==> config.mk <==
export PLATFORM = ihp-sg13g2
export DESIGN_NAME = proj_truth_table_driver
export DESIGN_NICKNAME = d
export VERILOG_FILES = /design/src/rtl/proj_truth_table_driver.sv
export SDC_FILE = /design/constraint.sdc
export NUM_CORES = 1
export LEC_CHECK = 0
export BUFFER_PORTS_ARGS = -buffer_cell sg13g2_buf_2
export CAP_MARGIN = 20
export CORE_MARGIN = 18
export CORE_UTILIZATION = 57
export DETAILED_ROUTE_END_ITERATION = 8
export GPL_TIMING_DRIVEN = 0
export HOLD_SLACK_MARGIN = 0.1
export MAX_ROUTING_LAYER = Metal4
export PLACE_DENSITY = 0.81
export SLEW_MARGIN = 20
export SYNTH_ARGS = -nofsm -noshare
export SYNTH_HDL_FRONTEND = slang
export SYNTH_SLANG_ARGS = --single-unit
==> constraint.sdc <==
create_clock -name clk -period 1.5 [get_ports clk]
set_input_delay 0.15 -clock clk [delete_from_list [all_inputs] [get_ports clk]]
set_output_delay 0.15 -clock clk [all_outputs]
set_load 0.05 [all_outputs]
==> src/rtl/proj_truth_table_driver.sv <==
`timescale 1ns/1ps
// proj_truth_table_driver
//
// Sequential harness for a single-output combinational projection. It sweeps
// every input vector 0..2^N_IN-1 onto x. For each vector it waits LAT cycles
// and then samples y. The samples are packed into WORD_W-bit truth-table words,
// and each complete word is emitted on a valid/ready stream.
//
// Parameters
//   N_IN    projection input count
//   LAT     cycles between driving x and sampling y (0 = same-cycle sample)
//   WORD_W  truth-table word width, power of 2, <= 2^N_IN
//
// Ports
//   clk       in   rising-edge clock
//   rst       in   synchronous active-high reset
//   start     in   begin a sweep (honoured only when idle)
//   busy      out  sweep in progress
//   done      out  one-cycle pulse at sweep completion
//   x         out  vector driven to the projection
//   y         in   projection response
//   tt_data   out  truth-table word; bit k of word j = y(j*WORD_W+k)
//   tt_valid  out  tt_data valid
//   tt_ready  in   sink accepts the word
//   tt_last   out  current word is the final one
//
// Optional feature, macro PROJ_SIG_EN:
//   sig       out  32-bit MISR signature over all y samples
//   sig_valid out  signature final, from the DONE cycle until next start/rst
module proj_truth_table_driver #(
  parameter int N_IN   = 10,
  parameter int LAT    = 0,
  parameter int WORD_W = 32
) (
  input  logic              clk,
  input  logic              rst,
  input  logic              start,
  output logic              busy,
  output logic              done,
  output logic [N_IN-1:0]   x,
  input  logic              y,
  output logic [WORD_W-1:0] tt_data,
  output logic              tt_valid,
  input  logic              tt_ready,
  output logic              tt_last
`ifdef PROJ_SIG_EN
  ,
  output logic [31:0]       sig,
  output logic              sig_valid
`endif
);

  localparam int NUM_VEC = 1 << N_IN;
  localparam int VEC_W   = N_IN + 1;
  localparam int IDX_W   = $clog2(WORD_W);
  localparam int WAIT_W  = (LAT > 0) ? $clog2(LAT + 1) : 1;

  typedef enum logic [1:0] {
    IDLE,
    SETTLE,
    EMIT,
    DONE
  } state_e;

  state_e              state_q, state_d;
  logic [VEC_W-1:0]    vec_q, vec_d;
  logic [WAIT_W-1:0]   wait_q, wait_d;
  logic [WORD_W-1:0]   word_q, word_d;

  logic [IDX_W-1:0]    bit_idx;
  logic                is_last;

  assign bit_idx = vec_q[IDX_W-1:0];
  assign is_last = (vec_q == VEC_W'(NUM_VEC - 1));

  // NOTE: every signal written here gets a default first, so no path through
  // the case statement can leave one unassigned and infer a latch.
  always_comb begin
    state_d = state_q;
    vec_d   = vec_q;
    wait_d  = wait_q;
    word_d  = word_q;
    unique case (state_q)
      IDLE: begin
        if (start) begin
          vec_d   = '0;
          wait_d  = WAIT_W'(LAT);
          word_d  = '0;
          state_d = SETTLE;
        end
      end
      SETTLE: begin
        if (wait_q != '0) begin
          wait_d = wait_q - WAIT_W'(1);
        end else begin
          word_d[bit_idx] = y;
          // The last bit of a word stays on its vector so that x holds during EMIT.
          if (bit_idx == {IDX_W{1'b1}}) begin
            state_d = EMIT;
          end else begin
            vec_d  = vec_q + VEC_W'(1);
            wait_d = WAIT_W'(LAT);
          end
        end
      end
      EMIT: begin
        if (tt_ready) begin
          if (is_last) begin
            state_d = DONE;
          end else begin
            vec_d   = vec_q + VEC_W'(1);
            wait_d  = WAIT_W'(LAT);
            word_d  = '0;
            state_d = SETTLE;
          end
        end
      end
      DONE: begin
        state_d = IDLE;
      end
      default: state_d = IDLE;
    endcase
  end

  // NOTE: state registers use non-blocking assignments so that every flop
  // samples the pre-edge values, whatever the statement order is.
  always_ff @(posedge clk) begin
    if (rst) begin
      state_q <= IDLE;
      vec_q   <= '0;
      wait_q  <= '0;
      word_q  <= '0;
    end else begin
      state_q <= state_d;
      vec_q   <= vec_d;
      wait_q  <= wait_d;
      word_q  <= word_d;
    end
  end

  // The outputs decode the registered state, so they stay stable while a word
  // is stalled. tt_data is masked outside EMIT so that partial words never show.
  assign x        = vec_q[N_IN-1:0];
  assign busy     = (state_q == SETTLE) || (state_q == EMIT);
  assign done     = (state_q == DONE);
  assign tt_valid = (state_q == EMIT);
  assign tt_last  = (state_q == EMIT) && is_last;
  assign tt_data  = (state_q == EMIT) ? word_q : '0;

`ifdef PROJ_SIG_EN
  localparam logic [31:0] MISR_POLY = 32'h80200003;

  logic        sample;
  logic        finish;
  logic [31:0] sig_q, sig_d;
  logic        sig_valid_q, sig_valid_d;

  assign sample = (state_q == SETTLE) && (wait_q == '0);
  assign finish = (state_q == EMIT) && tt_ready && is_last;

  always_comb begin
    sig_d       = sig_q;
    sig_valid_d = sig_valid_q;
    if (state_q == IDLE && start) begin
      sig_d       = 32'hFFFF_FFFF;
      sig_valid_d = 1'b0;
    end else if (sample) begin
      sig_d = {sig_q[30:0], 1'b0} ^ (sig_q[31] ? MISR_POLY : 32'h0) ^ {31'b0, y};
    end else if (finish) begin
      sig_valid_d = 1'b1;
    end
  end

  always_ff @(posedge clk) begin
    if (rst) begin
      sig_q       <= '0;
      sig_valid_q <= 1'b0;
    end else begin
      sig_q       <= sig_d;
      sig_valid_q <= sig_valid_d;
    end
  end

  assign sig       = sig_q;
  assign sig_valid = sig_valid_q;
`endif

endmodule

==> impl_results.md, run 1 <==
- Data required, critical path: 1590 ps
- Cell count after synthesis: 374
- Congestion Overflow GR: 0
- # H-tree levels: 3
- Endpoints failing setup: 0
- Fraction of power consumed by the clock network: 0.216
- Routed wl Metal3: 5270 um
- First-pass GRT wire length: 19500 um
- Post-detailed-route count of antenna-violating nets: 0
- Kind of cell with the highest combined delay on the critical path: compound AO/OA/AOI/OAI gates
- Power per Cell Area: 357 nW/um2
- Clock tree root buffer cell: buf_4
- Routed length on Metal4: 634 um
- FILL cells: 467
- Ratio of cells with drive above 1 in the final layout: 0.197
- Area grow syn2layout: 24.3%
- Worst voltage drop across the vdd grid: 4270 uV
- Number of well taps: 0
- Post-layout min period: 1420 ps
- Endpoint of the worst-slack reg-to-reg timing path: vec_q[8]$_SDFFE_PP0P_
- Worst-case headroom to the max-slew limit: 0.873
- Routed via count: 3031
- Largest net degree at the start of global routing: 9
- Final hold vios: 0
- Fraction of the core area covered by cells at the end of the flow: 0.720
- Core area: 8980 um2
- Detailed-route wire length: 12300 um
- Placement Rows: 25
- Run status: completed
- Worst setup slack after layout: 79.2 ps
- Max Root-Sink Buffers: 2
- Number of synthesis warnings: 1
- Switching part of the total power: 0.174
- Measured slew at the worst slew-check pin: 319 ps
- Post-DR vias/cell: 5.97
- Final standard cell count with taps included and fillers excluded: 508
- TritonCTS clock tree: done
- Synthesized area: 5200 um2
- First-pass DRT Iterations: 4
- Yosys cell types: 31
- Post-layout total power: 2.31 mW
- Fmax: 704 MHz
- Crit share post-route: 0.947
- Register bit total from synthesis: 45
- Worst-path clk slew: 50 ps
- Hold/Removal Path Class: in2reg
- Worst hold slack across all endpoints: 224 ps
- Hold Crit Depth: 4
- Multi-input logic area: 2640 um2
- Detail Placement HPWL: 9240 um
- Int Power: 1.91 mW
- Critical-path cell with the highest stage delay: dfrbpq_1
- Hold Buf Count CTS: 0
- Initial Utilization: 0.579
- GP Congestion: 0.587
- Crit path largest cell delay: 210 ps
- Sequence of cells on the critical path: buf_4 -> buf_2 -> nand2b_1 -> a21o_1 -> a221oi_1 -> buf_2 -> nand4_1 -> a21oi_1
- Horizontal die dimension: 131 um
- Reg2Reg Depth: 8
- Die Area: 17300 um2
- Worst skew pair latency: 230 ps
- Destination of the worst hold path: state_q[0]$_SDFFE_PP0P_
- Metal2 wire length: 6350 um
- Setup crit start kind: register
- Biggest fanout along the worst timing path: 8
- All-Layer GR Usage: 0.140
- Sequential Power Share: 0.705
- P_sw: 0.401 mW
- Number of max-slew violations in the final report: 0
- Most repeated library cell on the critical path: buf_2
- Vertical die dimension: 131 um
- Hold path startpoint: rst
- Via count of the first global-routing pass: 3055
- Combinational Power Share: 0.079
- Kind of critical path: reg2reg
- Detailed-route wire length per cell: 24.1 um
- Endpoint arrival time on the critical path: 1510 ps
- Net count of the finished layout: 512
- Detailed Route Iter0 Violations: 241
- Worst reg-to-reg setup slack: 80 ps
- Sequential share of the synthesized area: 0.424
- Sequential Area: 2210 um2
- Number of antenna cells inserted: 0
- Place WS: -89.8 ps
- Synthesized area divided by synthesized cell count: 13.9 um2
- Max-fanout violation count: 0
- Final setup skew: 7.24 ps
- Number of primary I/O pins: 51
- Antenna violations before repair: 0
- Cell leakage power: 184 nW
- Count of buffer and inverter cells on the critical path: 3
- TritonCTS Sinks: 45
- Kind of end point of the critical path: register
- Final routed DRC violation total: 0
- Launch point of the worst reg-to-reg path: state_q[0]$_SDFFE_PP0P_
- Number of buffers created by CTS: 9
- Number of maximum-capacitance constraint violations: 0
- Buffers added on ports: 50
- Dpl cells: 490
[worst max path at each step]
stage | from | end | slack [ps] | cells past startpoint
floorplan | vec_q[0]$_SDFFE_PP0P_ | tt_last | 100 | 4
global placement | vec_q[1]$_SDFFE_PP0P_ | vec_q[6]$_SDFFE_PP0P_ | 90 | 6
finish | state_q[0]$_SDFFE_PP0P_ | vec_q[8]$_SDFFE_PP0P_ | 80 | 8
CTS | vec_q[1]$_SDFFE_PP0P_ | word_q[3]$_SDFFE_PP0P_ | 2 | 10
detailed placement | vec_q[1]$_SDFFE_PP0P_ | word_q[3]$_SDFFE_PP0P_ | -90 | 10
global route | state_q[1]$_SDFFE_PP0P_ | vec_q[2]$_SDFFE_PP0P_ | -20 | 8
[worst register-to-register path, stage delays in order, from the launching register on]
cell,delay [ps]
dfrbpq_1,210
buf_4,90
buf_2,120
nand2b_1,120
a21o_1,180
a221oi_1,180
buf_2,150
nand4_1,110
a21oi_1,120
[power groups by stage]
stage	registers [mW]	logic, mW	clock network [mW]
global placement	1.65	0.149	0
detailed placement	1.65	0.163	0
global route	1.62	0.199	0.557
CTS	1.63	0.165	0.511
finish	1.63	0.183	0.499
floorplan	1.65	0.110	0
[cell usage in the layout (no fill, tap or decap), types with 4 or more instances in the layout]
cell	synthesis	routed
a21oi_1	46	46
and2_1	38	37
buf_1	26	38
buf_2	5	60
buf_4	6	25
dfrbpq_1	45	44
inv_1	8	11
nand2_1	23	21
nand2b_1	11	10
nand3_1	5	5
nand3b_1	4	4
nor2_1	35	34
nor2b_1	7	7
nor3_1	10	10
o21ai_1	66	66
or2_1	7	7
or4_1	5	5
tiehi	1	45
[cell usage after synthesis (all sizes together)]
cell	n	share of area
o21ai	66	0.12
a21oi	46	0.080
dfrbpq	45	0.42
and2	38	0.066
buf	38	0.066
nor2	37	0.053
nand2	24	0.034
nand2b	11	0.019
nor3	11	0.021
inv	8	0.0084
nor2b	7	0.012
or2	7	0.012
nand3	5	0.0087
or4	5	0.014
nand3b	4	0.0098
a21o	3	0.0073
a221oi	3	0.0084
mux2	3	0.010
nor4	3	0.0063
a22oi	2	0.0042
and3	2	0.0049
and4	2	0.0056
or3	2	0.0049
nand4	1	0.0021
tiehi	1	0.0014
[layer usage]
layer | share of wire | track usage | vias up
Metal5 | 0 | - | -
Metal4 | 0.052 | 0.00165 | 0
Metal1 | - | - | 1529
Metal3 | 0.43 | 0.150 | 134
Metal2 | 0.52 | 0.264 | 1368
[area by class of cell]
type | count | area share
buffer | 37 | 0.0536
clock buffer | 9 | 0.0202
clock inverter | 3 | 0.00253
inverter | 8 | 0.00674
multi-input combinational | 282 | 0.408
sequential | 45 | 0.341
tie | 45 | 0.0505
timing repair buffer | 79 | 0.117
[stage by stage]
step,setup TNS [ps],instance area (um2)
after floorplan,0,5520
after global placement,0,5970
after detailed placement,-915,6130
after CTS,0,6310
after global routing,-45.8,6460
final,0,6460
[sequential cells by signal, indices dropped and copies added (netlist names)]
name / count
word_q: 32
vec_q: 11
state_q: 2
[kinds of logic (layout without fill, tap and decap cells)]
group           count (synthesis)  in the layout  synth area share
other cells                     1             45           0.00140
compound gates                120            120             0.215
buf+inv                        46            136            0.0747
mux                             3              3            0.0105
flops                          45             45             0.424
simple gates                  159            159             0.274
[what timing repair did]
item / 4_1_cts / 5_1_grt
resized for setup: 11 / 24
setup buffers: 0 / 7
cloned: 0 / 0
endpoints found under the setup margin: 51 / 59
pin swaps: 0 / 4
(Power assumes the default switching activity.)
==> run 2, diff against run 1 <==
--- a/config.mk
+++ b/config.mk
@@ -5,15 +5,17 @@
 export SDC_FILE = /design/constraint.sdc
 export NUM_CORES = 1
 export LEC_CHECK = 0
+export ABC_AREA = 1
 export BUFFER_PORTS_ARGS = -buffer_cell sg13g2_buf_2
 export CAP_MARGIN = 20
 export CORE_MARGIN = 18
-export CORE_UTILIZATION = 57
+export CORE_UTILIZATION = 58
 export DETAILED_ROUTE_END_ITERATION = 8
 export GPL_TIMING_DRIVEN = 0
 export HOLD_SLACK_MARGIN = 0.1
 export MAX_ROUTING_LAYER = Metal4
-export PLACE_DENSITY = 0.81
+export PLACE_DENSITY = 0.82
+export SKIP_LAST_GASP = 1
 export SLEW_MARGIN = 20
 export SYNTH_ARGS = -nofsm -noshare
 export SYNTH_HDL_FRONTEND = slang
==> impl_results.md, run 2 <==
- Setup crit start kind: register
- Final routed DRC violation total: 0 (unchanged)
- Congestion Overflow GR: 0 (unchanged)
- All-Layer GR Usage: 0.135 (-0.00464)
- Fmax: 674 MHz (-4.3%)
- Max Root-Sink Buffers: 2 (unchanged)
- Area share of the largest cell type after synthesis: 0.413 (-0.0111)
- Most frequent standard cell in the layout excluding fill and tap cells: nand3_1
- Buffers added on ports: 49 (-2.0%)
- Post-detailed-route count of antenna-violating nets: 0 (unchanged)
- Synthesized area divided by synthesized cell count: 12.8 um2 (-7.9%)
- Initial Utilization: 0.591 (+0.0126)
- First-pass DRT Iterations: 5 (+1)
- Crit share post-route: 0.990 (+0.0424)
- Top library cells by usage in the layout, fill and taps aside: nand3_1 (70), nand2_1 (67), buf_1 (67)
- Worst-path clk slew: 40 ps (about the same)
- Kind of end point of the critical path: register
- Detailed Route Iter0 Violations: 291 (+21%)
- Detailed-route wire length per cell: 21.5 um (-11%)
- Number of max-slew violations in the final report: 0 (unchanged)
- Detail Placement HPWL: 9320 um (+0.87%)
- Routed via count: 3300 (+8.9%)
- Worst reg-to-reg setup slack: 20 ps (-60 ps)
- GP Congestion: 0.596 (+1.5%)
- Post-layout total power: 2.56 mW (+11%)
- Most frequent cells after synthesis: nand2_1 (70), nand3_1 (70), dfrbpq_1 (45)
- Detailed-route wire length: 12300 um (+0.21%)
- Cell leakage power: 173 nW (-5.9%)
- First-pass GRT wire length: 19300 um (-1.1%)
- # H-tree levels: 3 (unchanged)
- Final hold vios: 0 (unchanged)
- TritonCTS clock tree: done
- Yosys cell types: 20 (-35%)
- Cell count after synthesis: 417 (+11%)
- Endpoint arrival time on the critical path: 1600 ps (+90 ps)
- Synthesized area: 5340 um2 (+2.7%)
- Clock tree root buffer cell: buf_4
- Kind of critical path: reg2reg
- Worst voltage drop across the vdd grid: 3940 uV (-7.8%)
- Ratio of cells with drive above 1 in the final layout: 0.184 (-0.0126)
- Die Area: 17400 um2 (+0.67%)
- Largest net degree at the start of global routing: 9 (unchanged)
- Register bit total from synthesis: 45 (unchanged)
- Post-DR vias/cell: 5.79 (-3.0%)
- TritonCTS Sinks: 45 (unchanged)
- Number of buffers created by CTS: 9 (unchanged)
- Antenna violations before repair: 0 (unchanged)
- Sequential share of the synthesized area: 0.413 (-0.0111)
- Max-fanout violation count: 0 (unchanged)
- Area grow syn2layout: 27.0%
- Endpoints failing setup: 0 (unchanged)
- Hold/Removal Path Class: in2reg
- Setup repair after global routing missed its margin: yes
- Post-layout min period: 1480 ps (+63.5 ps)
- Biggest fanout along the worst timing path: 6 (-2)
- Cells taking the most area after synthesis: dfrbpq_1 (41%), nand3_1 (12%), nand2_1 (9.5%), a21oi_1 (7.0%), nor2b_1 (5.9%)
- Number of maximum-capacitance constraint violations: 0 (unchanged)
- Number of antenna cells inserted: 0 (unchanged)
- Dominant cell type by area after synthesis: dfrbpq_1
- Worst skew pair latency: 240 ps (about the same)
- Final setup skew: 10.1 ps (+2.84 ps)
- Reg with most FFs: word_q
- Number of primary I/O pins: 51 (unchanged)
- Number of synthesis warnings: 1 (unchanged)
- Setup total negative slack: 0 ps (unchanged)
- Measured slew at the worst slew-check pin: 536 ps (+217 ps)
- Net count of the finished layout: 574 (+12%)
- Power per Cell Area: 378 nW/um2 (+5.7%)
- Number of well taps: 0 (unchanged)
- Max reg flops: 32 (unchanged)
- Vertical die dimension: 132 um (+0.33%)
- Via count of the first global-routing pass: 3209 (+5.0%)
- Worst-case headroom to the max-slew limit: 0.786 (-0.0866)
- Most frequently used flop master after synthesis: dfrbpq_1
- Largest registers: word_q (32), vec_q (11), state_q (2)
- Placement Rows: 25 (unchanged)
- Data required, critical path: 1620 ps (+30 ps)
- Run status: completed
- Horizontal die dimension: 132 um (+0.33%)
- Core area: 9030 um2 (+0.51%)
==> run 2: cell count changes in the layout (fill, tap and decap cells not counted), sizes merged, moves of 5 or more <==
| cell | before | now |
|---|---|---|
| o21ai | 66 | 21 |
| or2 | 7 | 0 |
| a21oi | 46 | 41 |
| and2 | 38 | 0 |
| nand2 | 24 | 73 |
| buf | 125 | 143 |
| or4 | 5 | 0 |
| nand2b | 11 | 0 |
| nor2b | 7 | 35 |
| nand3 | 5 | 70 |
| a21o | 3 | 12 |
| inv | 11 | 39 |
==> run 2: path summary, 6_finish.rpt <==
kind	from	to	cells after the start
min reg2reg	word_q[29]$_SDFFE_PP0P_	word_q[29]$_SDFFE_PP0P_	2
max reg2reg	vec_q[3]$_SDFFE_PP0P_	vec_q[3]$_SDFFE_PP0P_	11
max	vec_q[3]$_SDFFE_PP0P_	vec_q[3]$_SDFFE_PP0P_	11
min	rst	vec_q[0]$_SDFFE_PP0P_	4
==> run 2: routing by layer <==
| layer | routed length (um) | vias to the layer above | track usage |
|---|---|---|---|
| Metal5 | 0 | - | - |
| Metal4 | 776 | 0 | 0.00410 |
| Metal3 | 5230 | 141 | 0.146 |
| Metal2 | 6270 | 1509 | 0.252 |
| Metal1 | - | 1650 | - |
==> run 2: power by group <==
part           switching (mW)  internal [mW]  total, mW
combinational           0.265          0.134      0.399
clock                   0.267          0.226      0.493
sequential             0.0155           1.65       1.67
total                   0.547           2.01       2.56
==> run 2: what timing repair did <==
action / 4_1_cts / 5_1_grt
gates cloned: 0 / 0
endpoints found under the setup margin: 44 / 65
pin swaps: 6 / 10
resized for setup: 11 / 35
setup buffers: 11 / 11
hold buffers: 0 / 0
==> run 2: metrics by stage <==
stage | utilization | std cells | instance area [um2] | hold slack [ps] | setup WS [ps]
detailed placement | 0.698 | 537 | 6300 | 292 | -341
CTS | 0.727 | 560 | 6560 | 172 | -7.79
global route | 0.751 | 570 | 6780 | 181 | -75.3
finish | 0.751 | 570 | 6780 | 180 | 15.6
floorplan | - | 461 | 5660 | 276 | -111
global placement | 0.676 | 510 | 6110 | 287 | -160
==> run 2: critical path: stages, from the launching register on <==
cell and delay (ps):
dfrbpq_2 200, buf_8 80, nand3_1 110, nor3_2 160, nand4_1 190, nor3_2 200
nor3_2 110, buf_8 90, buf_1 70, buf_1 60, nor2_1 50, nor2_1 40
==> run 2: area by class of cell <==
type                       count  area [um2]
buffer                        36         336
sequential                    45        2210
timing repair buffer          98         893
clock inverter                 3        16.3
clock buffer                   9         131
multi-input combinational    298        2660
inverter                      36         205
fill                         436        2250
tie                           45         327
==> run 2: cell families (layout without fill, tap and decap cells) <==
family,after synthesis,count (layout),synth area share
other cells,1,45,0.00136
buf+inv,73,182,0.0979
xor+xnor,1,1,0.00272
simple gates,223,223,0.351
flops,45,45,0.413
compound gates,74,74,0.134
==> run 3, diff against run 2 <==
--- a/config.mk
+++ b/config.mk
@@ -15,6 +15,7 @@
 export HOLD_SLACK_MARGIN = 0.1
 export MAX_ROUTING_LAYER = Metal4
 export PLACE_DENSITY = 0.82
+export RECOVER_POWER = 100
 export SKIP_LAST_GASP = 1
 export SLEW_MARGIN = 20
 export SYNTH_ARGS = -nofsm -noshare
==> impl_results.md, run 3 (same netlist as run 2, synthesis figures left out) <==
- Area grow syn2layout: 26.3%
- Via count of the first global-routing pass: 3209 (unchanged)
- Destination of the worst hold path: vec_q[0]$_SDFFE_PP0P_
- Final hold vios: 0 (unchanged)
- Reg2Reg Depth: 11 (unchanged)
- First-pass GRT wire length: 19300 um (unchanged)
- Int Power: 2.01 mW (-0.20%)
- Post-detailed-route count of antenna-violating nets: 0 (unchanged)
- Endpoints failing setup: 0 (unchanged)
- Setup repair after global routing missed its margin: yes
- Fraction of the core area covered by cells at the end of the flow: 0.747 (-0.00422)
- Post-layout min period: 1480 ps (-1.81 ps)
- Fraction of power consumed by the clock network: 0.192 (about the same)
- Congestion Overflow GR: 0 (unchanged)
- Worst hold slack across all endpoints: 186 ps (+5.60 ps)
- Number of buffers created by CTS: 9 (unchanged)
- Placement Rows: 25 (unchanged)
- Worst-path clk slew: 40 ps (about the same)
- GP Congestion: 0.596 (unchanged)
- Vertical die dimension: 132 um (unchanged)
- Core area: 9030 um2 (unchanged)
- Hold Buf Count CTS: 0 (unchanged)
- Final routed DRC violation total: 0 (unchanged)
- Detailed-route wire length per cell: 21.5 um (-0.23%)
- Power per Cell Area: 379 nW/um2 (+0.33%)
- Placed Instance Area: 6300 um2 (unchanged)
- Kind of critical path: reg2reg
- Number of primary I/O pins: 51 (unchanged)
- Max-fanout violation count: 0 (unchanged)
- # H-tree levels: 3 (unchanged)
- Biggest fanout along the worst timing path: 6 (unchanged)
- Die Area: 17400 um2 (unchanged)
- Largest net degree at the start of global routing: 9 (unchanged)
- Worst skew pair latency: 230 ps (about the same)
- Switching part of the total power: 0.214 (-0.000295)
- Worst setup slack after layout: 17.5 ps (+1.81 ps)
- Clock tree root buffer cell: buf_4
- Largest registers: word_q (32), vec_q (11), state_q (2)
- Worst reg-to-reg setup slack: 20 ps (about the same)
- Initial Utilization: 0.591 (unchanged)
- Place WS: -341 ps (unchanged)
- Hold path startpoint: rst
- Data required, critical path: 1620 ps (about the same)
- Worst-case headroom to the max-slew limit: 0.783 (-0.00335)
- Detailed-route wire length: 12300 um (-0.23%)
- Number of maximum-capacitance constraint violations: 0 (unchanged)
- Final setup skew: 11.0 ps (+0.897 ps)
- Measured slew at the worst slew-check pin: 545 ps (+8.41 ps)
- Detail Placement HPWL: 9320 um (unchanged)
- P_sw: 0.545 mW (-0.37%)
- Post-DR vias/cell: 5.77 (-0.27%)
- Ratio of cells with drive above 1 in the final layout: 0.147 (-0.0368)
- Max reg flops: 32 (unchanged)
- Multi-input logic area: 2660 um2 (unchanged)
- Reg with most FFs: word_q
- Kind of end point of the critical path: register
- All-Layer GR Usage: 0.135 (unchanged)
- Number of antenna cells inserted: 0 (unchanged)
- Horizontal die dimension: 132 um (unchanged)
- Launch point of the worst reg-to-reg path: vec_q[3]$_SDFFE_PP0P_
- Combinational Power Share: 0.155 (about the same)
- Number of well taps: 0 (unchanged)
- Sequential Area: 2210 um2 (unchanged)
- Run status: completed
- First-pass DRT Iterations: 4 (-1)
- Top library cells by usage in the layout, fill and taps aside: buf_1 (87), nand3_1 (70), nand2_1 (67)
- Most frequent standard cell in the layout excluding fill and tap cells: buf_1
- Buffers added on ports: 49 (unchanged)
- Fmax: 675 MHz (+0.12%)
- Endpoint of the worst-slack reg-to-reg timing path: vec_q[3]$_SDFFE_PP0P_
- Post-layout instance area: 6740 um2 (-0.56%)
- Max Root-Sink Buffers: 2 (unchanged)
- FILL cells: 446 (+2.3%)
- TritonCTS clock tree: done
- TritonCTS Sinks: 45 (unchanged)
- Worst voltage drop across the vdd grid: 4860 uV (+23%)
- Endpoint arrival time on the critical path: 1600 ps (about the same)
- Net count of the finished layout: 574 (unchanged)
- Detailed Route Iter0 Violations: 264 (-9.3%)
- Cell leakage power: 172 nW (-0.34%)
- Setup crit start kind: register
- Routed via count: 3291 (-0.27%)
- Antenna violations before repair: 0 (unchanged)
- Sequential Power Share: 0.653 (+0.002)
- Hold Crit Depth: 4 (unchanged)
- Crit share post-route: 0.988 (-0.00121)
- Hold/Removal Path Class: in2reg
- Number of max-slew violations in the final report: 0 (unchanged)
## run 3: cell count changes in the layout (fill, tap and decap cells not counted)
cell / change
buf_1: +20
buf_2: -20
inv_1: +1
inv_2: -1
## run 3: worst max-delay path, stage by stage, from the launching register on
cell and delay, ps:
dfrbpq_2 200, buf_8 80, nand3_1 110, nor3_2 160, nand4_1 190, nor3_2 200
nor3_2 110, buf_8 90, buf_1 70, buf_1 60, nor2_1 50, nor2_1 40
## run 3: through the flow
| stage | power [mW] | cells | TNS, ps |
|---|---|---|---|
| floorplan | 1.94 | 461 | -754 |
| detailed placement | 2.05 | 537 | -9930 |
| CTS | 2.54 | 560 | -31.2 |
| global placement | 2.02 | 510 | -4270 |
| global route | 2.66 | 570 | -1790 |
| finish | 2.55 | 570 | 0 |
## run 3: final cells by class
class                           count  area share
Multi-Input combinational cell    298       0.394
Sequential cell                    45       0.328
Timing Repair Buffer               98       0.127
Buffer                             36      0.0498
Tie cell                           45      0.0485
Inverter                           36      0.0301
Clock buffer                        9      0.0194
Clock inverter                      3     0.00242
## run 3: routing by layer
| layer | up-vias | wire (um) | GRT usage |
|---|---|---|---|
| Metal1 | 1649 | - | - |
| Metal2 | 1483 | 5960 | 0.252 |
| Metal3 | 159 | 5270 | 0.146 |
| Metal4 | 0 | 1030 | 0.00410 |
| Metal5 | - | 0 | - |
## run 3: how the worst max path moves through the flow
| stage | from | to | slack (ps) | cells after the start |
|---|---|---|---|---|
| global route | vec_q[3]$_SDFFE_PP0P_ | vec_q[3]$_SDFFE_PP0P_ | -80 | 11 |
| global placement | vec_q[0]$_SDFFE_PP0P_ | word_q[22]$_SDFFE_PP0P_ | -160 | 10 |
| floorplan | vec_q[3]$_SDFFE_PP0P_ | vec_q[5]$_SDFFE_PP0P_ | -110 | 10 |
| detailed placement | vec_q[1]$_SDFFE_PP0P_ | word_q[22]$_SDFFE_PP0P_ | -340 | 12 |
| CTS | state_q[1]$_SDFFE_PP0P_ | tt_data[2] | -8 | 7 |
| finish | vec_q[3]$_SDFFE_PP0P_ | vec_q[3]$_SDFFE_PP0P_ | 20 | 11 |
## run 3: power by group through the flow
stage	Combinational, mW	Sequential [mW]	Clock, mW
finish	0.395	1.67	0.491
global route	0.433	1.67	0.558
CTS	0.373	1.66	0.507
detailed placement	0.362	1.69	0
global placement	0.336	1.69	0
floorplan	0.260	1.68	0
## run 3: timing repair
action / 4_1_cts / 5_1_grt
endpoints found under the setup margin: 44 / 65
setup buffers: 11 / 11
resized for setup: 11 / 35
pin swaps: 6 / 10
